### config.mk
export PLATFORM = ihp-sg13g2
export DESIGN_NAME = tagged_event_queue_flat
export DESIGN_NICKNAME = d
export VERILOG_FILES = /design/src/rtl/tagged_event_queue_if.sv /design/src/rtl/tagged_event_queue.sv /design/src/flat_wrapper.sv
export SDC_FILE = /design/constraint.sdc
export NUM_CORES = 1
export LEC_CHECK = 0
export BUFFER_PORTS_ARGS = -buffer_cell sg13g2_buf_2
export CORE_MARGIN = 22
export CORE_UTILIZATION = 65
export CTS_CLUSTER_DIAMETER = 30
export DETAILED_ROUTE_END_ITERATION = 7
export PLACE_DENSITY = 0.95
export SLEW_MARGIN = 20
export SYNTH_ARGS = -nofsm -noshare
export SYNTH_HDL_FRONTEND = slang
export SYNTH_SLANG_ARGS = --single-unit
### constraint.sdc
create_clock -name clk -period 2.7 [get_ports clk]
set_clock_uncertainty 0.1 [all_clocks]
set_input_delay 0.54 -clock clk [delete_from_list [all_inputs] [get_ports clk]]
set_output_delay 0.54 -clock clk [all_outputs]
set_load 0.05 [all_outputs]
### src/rtl/tagged_event_queue_if.sv
// Bus bundle for tagged_event_queue.
//   master: the side that produces events and pops them (stream registers / LLC)
//   slave : the queue itself
// Signals:
//   en, in_data, in_new, pop                    -> into the queue
//   out_valid, out_data, out_new, out_tag       <- head event
//   q_push_valid, q_pop_valid                   <- per-edge accept strobes
//   full, overflow                              <- registered status
//   level                                       <- occupancy, only with TEQ_LEVEL_EN
interface tagged_event_queue_if #(
  parameter int N_IN   = 2,
  parameter int DATA_W = 64,
  parameter int DEPTH  = 8,
  parameter int TAG_W  = 8
);
  logic                     en;
  logic [N_IN*DATA_W-1:0]   in_data;
  logic [N_IN-1:0]          in_new;
  logic                     pop;
  logic                     out_valid;
  logic [N_IN*DATA_W-1:0]   out_data;
  logic [N_IN-1:0]          out_new;
  logic [TAG_W-1:0]         out_tag;
  logic                     q_push_valid;
  logic                     q_pop_valid;
  logic                     full;
  logic                     overflow;
`ifdef TEQ_LEVEL_EN
  logic [$clog2(DEPTH):0]   level;
`endif

  modport master (
    output en, in_data, in_new, pop,
    input  out_valid, out_data, out_new, out_tag,
    input  q_push_valid, q_pop_valid, full, overflow
`ifdef TEQ_LEVEL_EN
    , input level
`endif
  );

  modport slave (
    input  en, in_data, in_new, pop,
    output out_valid, out_data, out_new, out_tag,
    output q_push_valid, q_pop_valid, full, overflow
`ifdef TEQ_LEVEL_EN
    , output level
`endif
  );
endinterface

### src/rtl/tagged_event_queue.sv
// tagged_event_queue: circular event buffer between the input-stream registers
// and the low-level controller. Every enabled cycle with any in_new bit set is
// packed into one event {in_data, in_new, tag}; the LLC pops in order
// (first-word-fall-through). A push that finds the queue full with no pop is
// dropped and sets the sticky overflow flag.
// Ports:
//   clk  - rising-edge clock
//   rst  - asynchronous active-low reset; release is synchronised internally
//   bus  - tagged_event_queue_if.slave (see interface file for signal list)
// Optional feature macro: TEQ_LEVEL_EN adds the registered occupancy output
// bus.level. Without it the level register is not built.
module tagged_event_queue #(
  parameter int N_IN   = 2,
  parameter int DATA_W = 64,
  parameter int DEPTH  = 8,
  parameter int TAG_W  = 8
) (
  input logic                 clk,
  input logic                 rst,
  tagged_event_queue_if.slave bus
);
  localparam int AW = $clog2(DEPTH);
  localparam int DW = N_IN * DATA_W;

  // Assert asynchronously, release on the first edge after rst rises, so the
  // first push can land on the second edge.
  logic rst_sync_q;
  logic rst_n;

  always_ff @(posedge clk or negedge rst) begin
    if (!rst) rst_sync_q <= 1'b0;
    else      rst_sync_q <= 1'b1;
  end
  assign rst_n = rst_sync_q;

  // Pointers carry one wrap bit above the index bits.
  logic [AW:0]      wptr_q, wptr_d;
  logic [AW:0]      rptr_q, rptr_d;
  logic [AW:0]      occ_d;
  logic [TAG_W-1:0] tag_q, tag_d;
  logic             full_q, full_d;
  logic             ovf_q, ovf_d;
  logic             empty;
  logic             push_req;
  logic             pop_acc;
  logic             push_acc;

  logic [DW-1:0]    mem_data_q [DEPTH];
  logic [N_IN-1:0]  mem_new_q  [DEPTH];
  logic [TAG_W-1:0] mem_tag_q  [DEPTH];

  always_comb begin
    empty    = (wptr_q == rptr_q);
    push_req = rst_n && bus.en && (|bus.in_new);
    pop_acc  = rst_n && bus.en && bus.pop && !empty;
    // A full queue still takes the push when the head leaves on the same edge.
    push_acc = push_req && (!full_q || pop_acc);

    wptr_d = wptr_q;
    rptr_d = rptr_q;
    tag_d  = tag_q;
    ovf_d  = ovf_q;
    if (push_acc) begin
      wptr_d = wptr_q + {{AW{1'b0}}, 1'b1};
      tag_d  = tag_q + {{(TAG_W-1){1'b0}}, 1'b1};
    end
    if (pop_acc) begin
      rptr_d = rptr_q + {{AW{1'b0}}, 1'b1};
    end
    if (push_req && !push_acc) begin
      ovf_d = 1'b1;
    end
    occ_d  = wptr_d - rptr_d;
    full_d = (occ_d == (AW+1)'(DEPTH));
  end

  always_ff @(posedge clk or negedge rst_n) begin
    if (!rst_n) begin
      wptr_q <= '0;
      rptr_q <= '0;
      tag_q  <= '0;
      full_q <= 1'b0;
      ovf_q  <= 1'b0;
    end else begin
      wptr_q <= wptr_d;
      rptr_q <= rptr_d;
      tag_q  <= tag_d;
      full_q <= full_d;
      ovf_q  <= ovf_d;
    end
  end

  // Storage is not reset; the head read is masked while empty instead.
  always_ff @(posedge clk) begin
    if (push_acc) begin
      mem_data_q[wptr_q[AW-1:0]] <= bus.in_data;
      mem_new_q[wptr_q[AW-1:0]]  <= bus.in_new;
      mem_tag_q[wptr_q[AW-1:0]]  <= tag_q;
    end
  end

`ifdef TEQ_LEVEL_EN
  logic [AW:0] level_q;

  always_ff @(posedge clk or negedge rst_n) begin
    if (!rst_n) level_q <= '0;
    else        level_q <= occ_d;
  end
  assign bus.level = level_q;
`endif

  assign bus.out_valid    = !empty;
  assign bus.out_data     = empty ? '0 : mem_data_q[rptr_q[AW-1:0]];
  assign bus.out_new      = empty ? '0 : mem_new_q[rptr_q[AW-1:0]];
  assign bus.out_tag      = empty ? '0 : mem_tag_q[rptr_q[AW-1:0]];
  assign bus.q_push_valid = push_acc;
  assign bus.q_pop_valid  = pop_acc;
  assign bus.full         = full_q;
  assign bus.overflow     = ovf_q;
endmodule

### src/flat_wrapper.sv
// flat-port wrapper written by rule: the top's interface ports become plain ports
module tagged_event_queue_flat 
#(
  parameter int N_IN   = 2,
  parameter int DATA_W = 64,
  parameter int DEPTH  = 8,
  parameter int TAG_W  = 8
)
  (clk, rst, bus_en, bus_in_data, bus_in_new, bus_pop, bus_out_valid, bus_out_data, bus_out_new, bus_out_tag, bus_q_push_valid, bus_q_pop_valid, bus_full, bus_overflow);
  tagged_event_queue_if #(.N_IN(N_IN), .DATA_W(DATA_W), .DEPTH(DEPTH), .TAG_W(TAG_W)) bus_i ();
  input logic clk;
  input logic rst;
  input wire logic [$bits(bus_i.en)-1:0] bus_en;
  input wire logic [$bits(bus_i.in_data)-1:0] bus_in_data;
  input wire logic [$bits(bus_i.in_new)-1:0] bus_in_new;
  input wire logic [$bits(bus_i.pop)-1:0] bus_pop;
  output wire logic [$bits(bus_i.out_valid)-1:0] bus_out_valid;
  output wire logic [$bits(bus_i.out_data)-1:0] bus_out_data;
  output wire logic [$bits(bus_i.out_new)-1:0] bus_out_new;
  output wire logic [$bits(bus_i.out_tag)-1:0] bus_out_tag;
  output wire logic [$bits(bus_i.q_push_valid)-1:0] bus_q_push_valid;
  output wire logic [$bits(bus_i.q_pop_valid)-1:0] bus_q_pop_valid;
  output wire logic [$bits(bus_i.full)-1:0] bus_full;
  output wire logic [$bits(bus_i.overflow)-1:0] bus_overflow;
  assign bus_i.en = bus_en;
  assign bus_i.in_data = bus_in_data;
  assign bus_i.in_new = bus_in_new;
  assign bus_i.pop = bus_pop;
  assign bus_out_valid = bus_i.out_valid;
  assign bus_out_data = bus_i.out_data;
  assign bus_out_new = bus_i.out_new;
  assign bus_out_tag = bus_i.out_tag;
  assign bus_q_push_valid = bus_i.q_push_valid;
  assign bus_q_pop_valid = bus_i.q_pop_valid;
  assign bus_full = bus_i.full;
  assign bus_overflow = bus_i.overflow;
  tagged_event_queue #(.N_IN(N_IN), .DATA_W(DATA_W), .DEPTH(DEPTH), .TAG_W(TAG_W)) u_core (.clk(clk), .rst(rst), .bus(bus_i));
endmodule
== After elaboration in Yosys (flattened, before gate mapping) ==
Memory sizes are Yosys's and may differ from the RTL's.
Index checks and enable logic that the tools add are counted.
Word-level totals
  flip-flop bits (word level): 19
  RAM bits: 1104
  output and inout port bits: 143
  word-level logic and storage cells: 33
  memories: 3
Cells by class
  add/subtract/negate cells: 4
  equal/unequal tests: 2
  mux-type cells: 7
  reductions and logical operators: 11
Memories
  u_core.mem_data_q: depth 8, bits a word 128, read ports 1, clocked after memory_dff 0, wr ports 1, line tagged_event_queue.sv:48  | logic [DW-1:0] mem_data_q [DEPTH];
  u_core.mem_tag_q: depth 8, bits a word 8, read ports 1, clocked after memory_dff 0, wr ports 1, line tagged_event_queue.sv:50  | logic [TAG_W-1:0] mem_tag_q [DEPTH];
  u_core.mem_new_q: depth 8, bits a word 2, read ports 1, clocked after memory_dff 0, wr ports 1, line tagged_event_queue.sv:49  | logic [N_IN-1:0] mem_new_q [DEPTH];
Operators by type and width (number)
  $mux W128: 1
  $add A4 B1 Y4 const B: 2
  $add A8 B1 Y8 const B: 1
  $mux W4: 2
  $mux W8: 1
  $logic_and A1 B1 Y1: 6
  $eq A4 B4 Y1: 1
  $eq A4 B4 Y1 const B: 1
  $sub A4 B4 Y4: 1
  $logic_not A1 Y1: 3
  $mux W1: 2
  $mux W2: 1
  $reduce_or A2 Y1: 1
  $logic_or A1 B1 Y1: 1

== Logic depth before layout (Yosys ltp) ==
Gate-level depths: netlist of run 1.
  depth in word-level cells: 8
  gate-level depth with buffers: 13

== Worst setup path after synthesis of run 1 ==
OpenSTA, ideal clock, no wires.
  path type: register to output
  start: register u_core.rptr_q[0]
  end: output bus_out_data[114]
  data arrival time: 1.409 ns
  data required time: 2.060 ns
  slack: 0.651 ns
  cell stages (with the launch flop): 7
  path buffers: 3
  cell sequence: dfrbpq_1 > buf_2 > buf_1 > buf_1 > mux4_1 > nand2_1 > a21oi_1
Between the ends
  word-level cells in the longest chain between the ends: 2
RTL lines
  start, declared: line tagged_event_queue.sv:38  | logic [AW:0] rptr_q, rptr_d;
  start signal, assigned: line tagged_event_queue.sv:86  | rptr_q <= rptr_d;
  $mem_v2 Z8 W128 or $eq A4 B4 Y1 (tied branches)
  $mux W128 *: line tagged_event_queue.sv:113  | assign bus.out_data = empty ? '0 : mem_data_q[rptr_q[AW-1:0]];
  end, declared: line flat_wrapper.sv:18  | output wire logic [$bits(bus_i.out_data)-1:0] bus_out_data;
Mark *: on every way between the ends. The rest lies on a longest branch, timed or not.

== Worst setup path after layout of run 1 ==
  start: register u_core.rptr_q[0]
  end: output bus_out_data[124]
Same word-level chain as after synthesis.

==> results of run 1 <==
-- power breakdown --
group	total (mW)	switching [mW]	internal (mW)
Sequential	37.4	4.08	33.3
Clock	32.1	8.95	23.2
Combinational	25.2	13.6	11.6
-- path summary, 6_finish.rpt --
check,startpoint,end,slack (ns),cells after the start
min reg2reg,u_core.tag_q[7]$_DFFE_PN0P_,u_core.tag_q[7]$_DFFE_PN0P_,0.20,1
min,u_core.tag_q[7]$_DFFE_PN0P_,u_core.tag_q[7]$_DFFE_PN0P_,0.20,1
max,u_core.rptr_q[0]$_DFF_PN0_,bus_out_data[124],0.1,7
min in group asynchronous,rst,u_core.rst_n$_DFF_PN0_,0.23,1
max in group asynchronous,u_core.rst_n$_DFF_PN0_,u_core.bus.overflow$_DFFE_PN0P_,1.67,2
max reg2reg,u_core.rptr_q[3]$_DFF_PN0_,u_core.mem_data_q[2][4]$_DFFE_PP_,0.13,11
-- flip-flops by register name (all words and copies together), names as in the netlist --
register,cells
u_core.bus.full,1
u_core.mem_tag_q,64
u_core.mem_new_q,16
u_core.rst_n,1
u_core.tag_q,8
u_core.wptr_q,4
u_core.bus.overflow,1
u_core.mem_data_q,1024
u_core.rptr_q,4
-- cell type report --
cell class              count  area (um2)
flip-flops and latches   1123       55000
multi-input cells        1897       34900
fillers                  3409       21400
clock buffers             449       19400
tie cells                1105        8020
repair buffers            686        6450
clock inverters           150        1020
inverters                  12        87.1
-- kinds of logic (layout without fill, tap and decap cells) --
| group | count (synthesis) | after routing | synth area share |
|---|---|---|---|
| DFF | 1123 | 1123 | 0.576 |
| AOI/OAI and AO/OA | 156 | 156 | 0.0151 |
| buffers and inverters | 407 | 1297 | 0.0591 |
| muxes | 1379 | 1379 | 0.320 |
| and+or+nand+nor | 344 | 344 | 0.0276 |
| other | 1 | 1105 | 0.0000760 |
| xor gates and xnor gates | 18 | 18 | 0.00273 |
-- through the flow --
| step | hold WS (ns) | TNS [ns] | std cells |
|---|---|---|---|
| after floorplan | 0.162 | 0 | 4532 |
| after global placement | 0.169 | 0 | 4819 |
| after detailed placement | 0.170 | 0 | 4819 |
| after CTS | 0.175 | -0.00418 | 5420 |
| after global routing | 0.156 | -0.210 | 5422 |
| final | 0.196 | 0 | 5422 |
-- per-layer routing --
layer / routed length, um / share of wire / global-route usage
Metal5: 150 / 0.00056 / 0.0000555
Metal4: 34000 / 0.13 / 0.0386
Metal3: 94600 / 0.35 / 0.225
Metal2: 140000 / 0.52 / 0.489
-- synth_stat cells (8+ instances only) --
library cell,instances
buf_8,42
buf_2,15
o21ai_1,8
mux4_1,276
buf_1,251
nand4_1,8
nand2_1,293
a21oi_1,141
nor2_1,9
xnor2_1,16
buf_4,43
inv_1,9
dfrbpq_1,1123
buf_16,44
mux2_1,1103
nor3_1,8
-- worst max-delay path: stages, from the launching register on --
cell	delay, ns
dfrbpq_1	0.26
buf_8	0.14
buf_4	0.17
buf_2	0.29
mux4_1	0.27
nand2_1	0.10
a21oi_1	0.13
buf_2	0.18
-- timing repair --
item / 4_1_cts / 5_1_grt
setup buffers: 2 / 2
resized for setup: 68 / 76
endpoints found under the setup margin: 126 / 121
pin swaps: 2 / 4
==> results.sh, run 1 <==
export IMPL_grt_use_total=0.180
export IMPL_crit_path_end_kind="output port"
export IMPL_number_of_max_fanout_violations_in_the_final_report=1
export IMPL_wire_length_of_the_first_global_routing_pass_um=369000
export IMPL_mean_instance_size_in_the_synthesized_netlist_um2=27.9
export IMPL_timing_final_ws_setup_ns=0.0982
export IMPL_antenna_found_initial=1
export IMPL_synthesis_yosys_warnings=1
export IMPL_antenna_cells_inserted=0
export IMPL_dpl_cell_area_um2=104000
export IMPL_hold_path_class="reg -> reg"
export IMPL_rsz_0062_raised_after_global_routing="yes"
export IMPL_ir_drop_uv=24800
export IMPL_report_final_slew_viol_count=0
export IMPL_finalSetupViolCount=0
export IMPL_grt_pass1_vias=39000
export IMPL_post_synth_inst_count=3428
export IMPL_detail_route_wirelength_um=269000
export IMPL_maxClockFrequency_ghz=0.384
export IMPL_critPathKind="reg -> out"
export IMPL_power_density_nw_per_um2=759
export IMPL_root_buffer_selected_by_cts="buf_16"
export IMPL_element_type_at_the_critical_path_start="flop"
export IMPL_io_pins=277
export IMPL_post_place_ws_ns=0.121
export IMPL_critical_path_arrival_ns=1.96
export IMPL_slew_at_the_pin_closest_to_its_max_slew_limit_ns=0.567
export IMPL_required_ns=2.06
export IMPL_yosys_register_bits=1123
export IMPL_post_cts_hold_buffer_count=0
export IMPL_clock_tree_from_tritoncts="built"
export IMPL_final_common_cell="dfrbpq_1"
export IMPL_overflow=0
export IMPL_dp_final_hpwl_um=129000
export IMPL_cts_max_level=6
export IMPL_remaining_drc_errors=0
export IMPL_violated_checks="fanout limit"
export IMPL_detail_route_first_pass_iterations=5
export IMPL_ys_seq_area_frac=0.576
export IMPL_cts_buffers=364
export IMPL_routed_via_density=7.31
export IMPL_commonest_non_fill_non_tap_cells_in_the_layout="dfrbpq_1 (1121), tiehi (1105), mux2_1 (1103), buf_16 (404), buf_2 (392)"
export IMPL_wire_per_inst_um=49.6
export IMPL_power_mw=94.7
export IMPL_synth_top_area_frac=0.576
export IMPL_clock_latency_ns=0.41
export IMPL_tap_cell_count=0
export IMPL_max_slew_margin=0.774
export IMPL_finalInstanceArea_um2=125000
export IMPL_grt_max_degree=17
export IMPL_cts_reportedPaths_clkPinSlew_ns=0.02
export IMPL_crit_fanout=8
export IMPL_main_synth_ff_type="dfrbpq_1"
export IMPL_layout_core_utilization=0.854
export IMPL_netlist_top_cells_area="dfrbpq_1 (58%), mux2_1 (21%), mux4_1 (11%)"
export IMPL_finalNetCount=5323
export IMPL_drt_initial_drc_count=4093
export IMPL_place_gp_congestion=0.529
export IMPL_die_height_um=427
export IMPL_synth_distinct_cells=32
export IMPL_final_period_minus_worst_setup_slack_ns=2.60
export IMPL_vias=39600
export IMPL_fp_dieArea_um2=183000
export IMPL_final_hold_viol_count=0
export IMPL_cap_violations=0
export IMPL_antenna_left=0
export IMPL_starting_utilization_of_the_core_area=0.653
export IMPL_buffer_ports_inserted=276
export IMPL_clockBufferDepth=4
export IMPL_run_status="complete, but fails checks"
export IMPL_syn2layout_area_growth_pct=30.7
export IMPL_post_route_cells_drive_above_1_share=0.188
export IMPL_die_width_um=427
export IMPL_fp_row_count=101
export IMPL_netlist_area_um2=95500
export IMPL_core_area_um2=146000
export IMPL_netlist_top_cell_by_area="dfrbpq_1"
export IMPL_power_leakage_nw=2790
export IMPL_finalCritPeriodShare=0.964
export IMPL_tritoncts_num_sinks=1123
Note: power is estimated with default switching activity, not from simulation.
==> run 2: changes to the inputs <==
--- a/config.mk
+++ b/config.mk
@@ -6,8 +6,10 @@
 export NUM_CORES = 1
 export LEC_CHECK = 0
 export BUFFER_PORTS_ARGS = -buffer_cell sg13g2_buf_2
+export CELL_PAD_IN_SITES_DETAIL_PLACEMENT = 0
+export CELL_PAD_IN_SITES_GLOBAL_PLACEMENT = 1
 export CORE_MARGIN = 22
-export CORE_UTILIZATION = 65
+export CORE_UTILIZATION = 57
 export CTS_CLUSTER_DIAMETER = 30
 export DETAILED_ROUTE_END_ITERATION = 7
 export PLACE_DENSITY = 0.95
==> run 2 against run 1 <==
Compared with the run above: the run still ends with fanout limit unresolved; setup slack gained 0.083 ns; sequential share of layout area is 0.055 points lower; global-route usage fell by 6.5 points; critical path depth stayed put; via count decreased by 19%; final cell count grew 0.28%; clock-buffer cell count fell by 1; core utilization shrank 11 points; largest cell class unchanged.
==> results.sh, run 2 (same netlist as run 1, synthesis figures left out) <==
export IMPL_run_status="complete, but fails checks"
export IMPL_violated_checks="fanout limit"
export IMPL_timing_critical_path_max_delay_family="buffers and inverters"
export IMPL_buffer_ports_inserted=276
export IMPL_timing_critical_path_slowest_stage_cell="dfrbpq_1"
export IMPL_cap_violations=0
export IMPL_commonest_non_fill_non_tap_cells_in_the_layout="dfrbpq_1 (1121), tiehi (1105), mux2_1 (1103), buf_16 (407), buf_2 (395)"
export IMPL_wire_length_of_the_first_global_routing_pass_um=278000
export IMPL_detail_route_first_pass_iterations=5
export IMPL_post_cts_hold_buffer_count=0
export IMPL_report_final_slew_viol_count=0
export IMPL_top_layer_used="Metal5"
export IMPL_max_reg_flops=1024
export IMPL_antenna_found_initial=0
export IMPL_overflow=0
export IMPL_die_width_um=453
export IMPL_wire_per_inst_um=34.1
export IMPL_final_period_minus_worst_setup_slack_ns=2.52
export IMPL_number_of_max_fanout_violations_in_the_final_report=1
export IMPL_cts_reportedPaths_clkPinSlew_ns=0.02
export IMPL_clockBufferDepth=4
export IMPL_fp_row_count=108
export IMPL_drt_initial_drc_count=1638
export IMPL_die_height_um=453
export IMPL_clock_tree_from_tritoncts="built"
export IMPL_ir_drop_uv=7990
export IMPL_root_buffer_selected_by_cts="buf_16"
export IMPL_critical_path_arrival_ns=1.88
export IMPL_crit_fanout=8
export IMPL_detail_route_wirelength_um=185000
export IMPL_power_density_nw_per_um2=725
export IMPL_finalSetupViolCount=0
export IMPL_dp_final_hpwl_um=124000
export IMPL_timing_final_ws_setup_ns=0.182
export IMPL_vias=32000
export IMPL_post_place_ws_ns=0.0452
export IMPL_final_hold_viol_count=0
export IMPL_grt_pass1_vias=35200
export IMPL_cts_buffers=396
export IMPL_crit_path_end_kind="output port"
export IMPL_worst_hold_path_num_cells=1
export IMPL_wirelength_metal2_um=103000
export IMPL_power_mw=90.6
export IMPL_element_type_at_the_critical_path_start="flop"
export IMPL_tritoncts_num_sinks=1123
export IMPL_metal3_routed_wl_um=78800
export IMPL_cp_cell_instances="xnor2_1 -> and4_2 -> buf_1 -> buf_2 -> buf_1 -> a21oi_1 -> buf_2"
export IMPL_max_slew_margin=0.784
export IMPL_syn2layout_area_growth_pct=30.9
export IMPL_antenna_left=0
export IMPL_finalSetupTns_ns=0
export IMPL_cts_max_level=6
export IMPL_critPathKind="reg -> out"
export IMPL_grt_max_degree=17
export IMPL_fin_hold_ws_ns=0.192
export IMPL_clock_latency_ns=0.42
export IMPL_core_area_um2=167000
export IMPL_layout_core_utilization=0.749
export IMPL_antenna_cells_inserted=0
export IMPL_finalCritPeriodShare=0.933
export IMPL_tap_cell_count=0
export IMPL_fp_dieArea_um2=206000
export IMPL_starting_utilization_of_the_core_area=0.572
export IMPL_maxClockFrequency_ghz=0.397
export IMPL_place_gp_congestion=0.493
export IMPL_route_metal4_wl_um=3820
export IMPL_max_stage_delay_ns=0.25
export IMPL_final_common_cell="dfrbpq_1"
export IMPL_grt_use_total=0.115
export IMPL_post_route_cells_drive_above_1_share=0.189
export IMPL_worst_path_stages=7
export IMPL_routed_via_density=5.89
export IMPL_remaining_drc_errors=0
export IMPL_power_leakage_nw=3950
export IMPL_finalNetCount=5354
export IMPL_hold_path_class="reg -> reg"
export IMPL_io_pins=277
export IMPL_critical_path_n_buffers_inverters=4
export IMPL_slew_at_the_pin_closest_to_its_max_slew_limit_ns=0.542
export IMPL_r2r_worst_path_cells=8
export IMPL_required_ns=2.06
==> run 2: cell types whose count changed in the layout (fill, tap and decap cells not counted) <==
cell     before  now
a21oi_1     136  140
a21oi_2       5    1
buf_1       212  214
buf_16      404  407
buf_2       392  395
buf_4        64   53
buf_8        63   64
inv_1        75   78
inv_2        71   79
inv_4        15   21
nand2_1     292  293
nand2_2       2    1
==> run 2: metal layers <==
layer,vias up,global-route usage
Metal1,16300,-
Metal2,15100,0.291
Metal3,515,0.179
Metal4,2,0.00298
Metal5,-,0
==> run 2: what timing repair did <==
| action | 4_1_cts | 5_1_grt |
|---|---|---|
| endpoints found under the setup margin | 123 | 131 |
| setup buffers | 0 | 1 |
| pin swaps | 0 | 1 |
| gates resized for setup | 86 | 38 |
==> run 2: layout make-up <==
cell class | count | area [um2]
clock buffers | 448 | 19400
multi-input cells | 1897 | 34900
flip-flops and latches | 1123 | 55000
clock inverters | 167 | 1160
repair buffers | 685 | 6450
fillers | 5642 | 41900
inverters | 12 | 81.6
tie cells | 1105 | 8020
==> run 2: per-stage QoR <==
| stage | instances | instance area (um2) |
|---|---|---|
| 2_1_floorplan | 4532 | 104000 |
| 3_3_place_gp | 4820 | 104000 |
| 3_5_place_dp | 4821 | 104000 |
| 4_1_cts | 5436 | 125000 |
| 5_1_grt | 5437 | 125000 |
| 6_report | 5437 | 125000 |
==> run 2: final timing paths <==
kind / from / end / slack [ns]
worst max register to register: u_core.wptr_q[3]$_DFF_PN0_ / u_core.mem_data_q[4][65]$_DFFE_PP_ / 0.30
worst min register to register: u_core.tag_q[1]$_DFFE_PN0P_ / u_core.tag_q[1]$_DFFE_PN0P_ / 0.19
worst max-delay path: u_core.wptr_q[3]$_DFF_PN0_ / bus_out_data[85] / 0.18
min in group asynchronous: rst / u_core.rst_n$_DFF_PN0_ / 0.23
max in group asynchronous: u_core.rst_n$_DFF_PN0_ / u_core.tag_q[1]$_DFFE_PN0P_ / 1.87
worst min-delay path: u_core.tag_q[1]$_DFFE_PN0P_ / u_core.tag_q[1]$_DFFE_PN0P_ / 0.19
==> run 2: power by group <==
group	internal (mW)	switching, mW	total [mW]
sequential	33.3	2.95	36.3
combinational	11.5	11.4	23.0
clock	23.2	8.13	31.4
==> run 3: changes to the inputs <==
--- a/config.mk
+++ b/config.mk
@@ -9,10 +9,10 @@
 export CELL_PAD_IN_SITES_DETAIL_PLACEMENT = 0
 export CELL_PAD_IN_SITES_GLOBAL_PLACEMENT = 1
 export CORE_MARGIN = 22
-export CORE_UTILIZATION = 57
+export CORE_UTILIZATION = 48
 export CTS_CLUSTER_DIAMETER = 30
 export DETAILED_ROUTE_END_ITERATION = 7
-export PLACE_DENSITY = 0.95
+export PLACE_DENSITY = 0.87
 export SLEW_MARGIN = 20
 export SYNTH_ARGS = -nofsm -noshare
 export SYNTH_HDL_FRONTEND = slang
==> constraint.sdc (replaced) <==
create_clock -name clk -period 2.15 [get_ports clk]
set_clock_uncertainty 0.1 [all_clocks]
set_input_delay 0.43 -clock clk [delete_from_list [all_inputs] [get_ports clk]]
set_output_delay 0.43 -clock clk [all_outputs]
set_load 0.05 [all_outputs]
==> run 3 against run 2 <==
Compared with the run above: the run still ends with fanout limit unresolved; first-iteration DRC count fell by 21%; die area rose by 17%; wire length rose by 1.2%; non-clock buffer count rose by 84; global-route usage fell by 1.7 points; sequential power rose by 25%; combinational power rose by 59%; largest power group unchanged.
==> results.sh, run 3 (same netlist as run 1, synthesis figures left out) <==
export IMPL_finalNetCount=5455
export IMPL_finalSetupTns_ns=0
export IMPL_report_final_slew_viol_count=0
export IMPL_timing_critical_path_max_delay_family="buffers and inverters"
export IMPL_clock_latency_ns=0.43
export IMPL_finalCritPeriodShare=0.998
export IMPL_die_width_um=490
export IMPL_starting_utilization_of_the_core_area=0.484
export IMPL_min_from="bus_in_data[118]"
export IMPL_detail_route_wirelength_um=188000
export IMPL_buffer_ports_inserted=276
export IMPL_fp_dieArea_um2=240000
export IMPL_r2r_worst_path_cells=12
export IMPL_filler_cell_count=7537
export IMPL_cts_max_level=6
export IMPL_post_place_ws_ns=-0.0549
export IMPL_grt_use_total=0.0984
export IMPL_finalInstanceArea_um2=134000
export IMPL_antenna_left=0
export IMPL_power_density_nw_per_um2=935
export IMPL_rsz_0062_raised_after_global_routing="yes"
export IMPL_power_mw=125
export IMPL_tritoncts_num_sinks=1123
export IMPL_overflow=0
export IMPL_cts_reportedPaths_clkPinSlew_ns=0.02
export IMPL_vias=32000
export IMPL_most_common_cell_type_on_the_critical_path="buf_16"
export IMPL_fp_row_count=117
export IMPL_rr_startpoint="u_core.rptr_q[1]$_DFF_PN0_"
export IMPL_post_route_cells_drive_above_1_share=0.251
export IMPL_wire_per_inst_um=33.6
export IMPL_cts_buffers=413
export IMPL_max_reg_flops=1024
export IMPL_violated_checks="fanout limit"
export IMPL_crit_path_end_kind="output port"
export IMPL_clock_tree_from_tritoncts="built"
export IMPL_final_period_minus_worst_setup_slack_ns=2.15
export IMPL_cap_violations=0
export IMPL_dp_final_hpwl_um=128000
export IMPL_die_height_um=490
export IMPL_maxClockFrequency_ghz=0.466
export IMPL_layout_core_utilization=0.679
export IMPL_antenna_found_initial=0
export IMPL_place_gp_congestion=0.514
export IMPL_number_of_max_fanout_violations_in_the_final_report=1
export IMPL_syn2layout_area_growth_pct=40.2
export IMPL_core_area_um2=197000
export IMPL_final_hold_viol_count=0
export IMPL_antenna_cells_inserted=0
export IMPL_hold_path_class="in -> reg"
export IMPL_timing_final_ws_setup_ns=0.00398
export IMPL_dpl_cell_area_um2=106000
export IMPL_final_common_cell="dfrbpq_1"
export IMPL_power_leakage_nw=5530
export IMPL_remaining_drc_errors=0
export IMPL_crit_fanout=8
export IMPL_grt_max_degree=17
export IMPL_tap_cell_count=0
export IMPL_max_slew_margin=0.856
export IMPL_timing_critical_path_slowest_stage_cell="and4_2"
export IMPL_root_buffer_selected_by_cts="buf_16"
export IMPL_critical_path_arrival_ns=1.62
export IMPL_element_type_at_the_critical_path_start="flop"
export IMPL_worst_hold_path_endpoint="u_core.mem_data_q[5][118]$_DFFE_PP_"
export IMPL_clockBufferDepth=4
export IMPL_required_ns=1.62
export IMPL_reg2reg_slack_ns=0.06
export IMPL_commonest_non_fill_non_tap_cells_in_the_layout="dfrbpq_1 (1118), tiehi (1105), mux2_1 (1103), buf_16 (486), buf_8 (306)"
export IMPL_ir_drop_uv=23600
export IMPL_rr_endpoint="u_core.mem_data_q[4][45]$_DFFE_PP_"
export IMPL_worst_hold_path_num_cells=2
export IMPL_finalSetupViolCount=0
export IMPL_critPathKind="reg -> out"
export IMPL_detail_route_first_pass_iterations=4
export IMPL_critical_path_n_buffers_inverters=6
export IMPL_max_stage_delay_ns=0.23
export IMPL_cp_cell_instances="xnor2_1 -> buf_1 -> and4_2 -> buf_16 -> buf_16 -> buf_16 -> buf_1 -> a21oi_2 -> buf_8"
export IMPL_drt_initial_drc_count=1293
export IMPL_io_pins=277
export IMPL_routed_via_density=5.72
export IMPL_wire_length_of_the_first_global_routing_pass_um=280000
export IMPL_run_status="complete, but fails checks"
export IMPL_slew_at_the_pin_closest_to_its_max_slew_limit_ns=0.362
export IMPL_grt_pass1_vias=35600
==> run 3: area by class of cell <==
cell class              count  area, um2  share of cell area
inverters                  12       87.1            0.000650
repair buffers            769      12300              0.0921
clock inverters           180       1210             0.00902
clock buffers             503      21700               0.162
tie cells                1105       8020              0.0599
multi-input cells        1897      35600               0.266
flip-flops and latches   1123      55000               0.411
==> run 3: worst max-delay path by stage <==
stage | depth (start not counted) | startpoint | to
after floorplan | 6 | u_core.rptr_q[0]$_DFF_PN0_ | bus_out_data[114]
after global placement | 9 | u_core.rptr_q[2]$_DFF_PN0_ | u_core.mem_data_q[0][14]$_DFFE_PP_
after detailed placement | 10 | u_core.rptr_q[2]$_DFF_PN0_ | u_core.mem_data_q[1][11]$_DFFE_PP_
after CTS | 8 | u_core.rptr_q[1]$_DFF_PN0_ | bus_out_data[76]
after global routing | 9 | u_core.rptr_q[1]$_DFF_PN0_ | bus_out_data[77]
final | 9 | u_core.rptr_q[1]$_DFF_PN0_ | bus_out_data[101]
==> run 3: metal layers <==
metal / vias up / part of all wire / wire, um / GRT usage
Metal1: 16600 / - / - / -
Metal2: 15000 / 0.56 / 105000 / 0.246
Metal3: 355 / 0.43 / 80400 / 0.156
Metal4: 2 / 0.014 / 2560 / 0.000688
Metal5: - / 0.000085 / 16 / 0
==> run 3: where the power goes <==
group,internal (mW),switching (mW)
clock,32.5,10.7
combinational,20.7,15.9
sequential,41.9,3.61
==> run 3: what timing repair did <==
item / in CTS / in global routing
cloned: 0 / 0
hold buffers: 1 / 0
resized for setup: 612 / 154
hold endpoints to repair: 1 / 0
setup endpoints to repair: 491 / 660
pin swaps: 16 / 36
setup buffers: 46 / 22
==> run 3: metrics by stage <==
step           cells  hold WS (ns)
5_1_grt         5589        0.0463
4_1_cts         5573        0.0327
2_1_floorplan   4532         0.162
3_5_place_dp    4846         0.167
6_report        5589         0.149
3_3_place_gp    4846         0.166
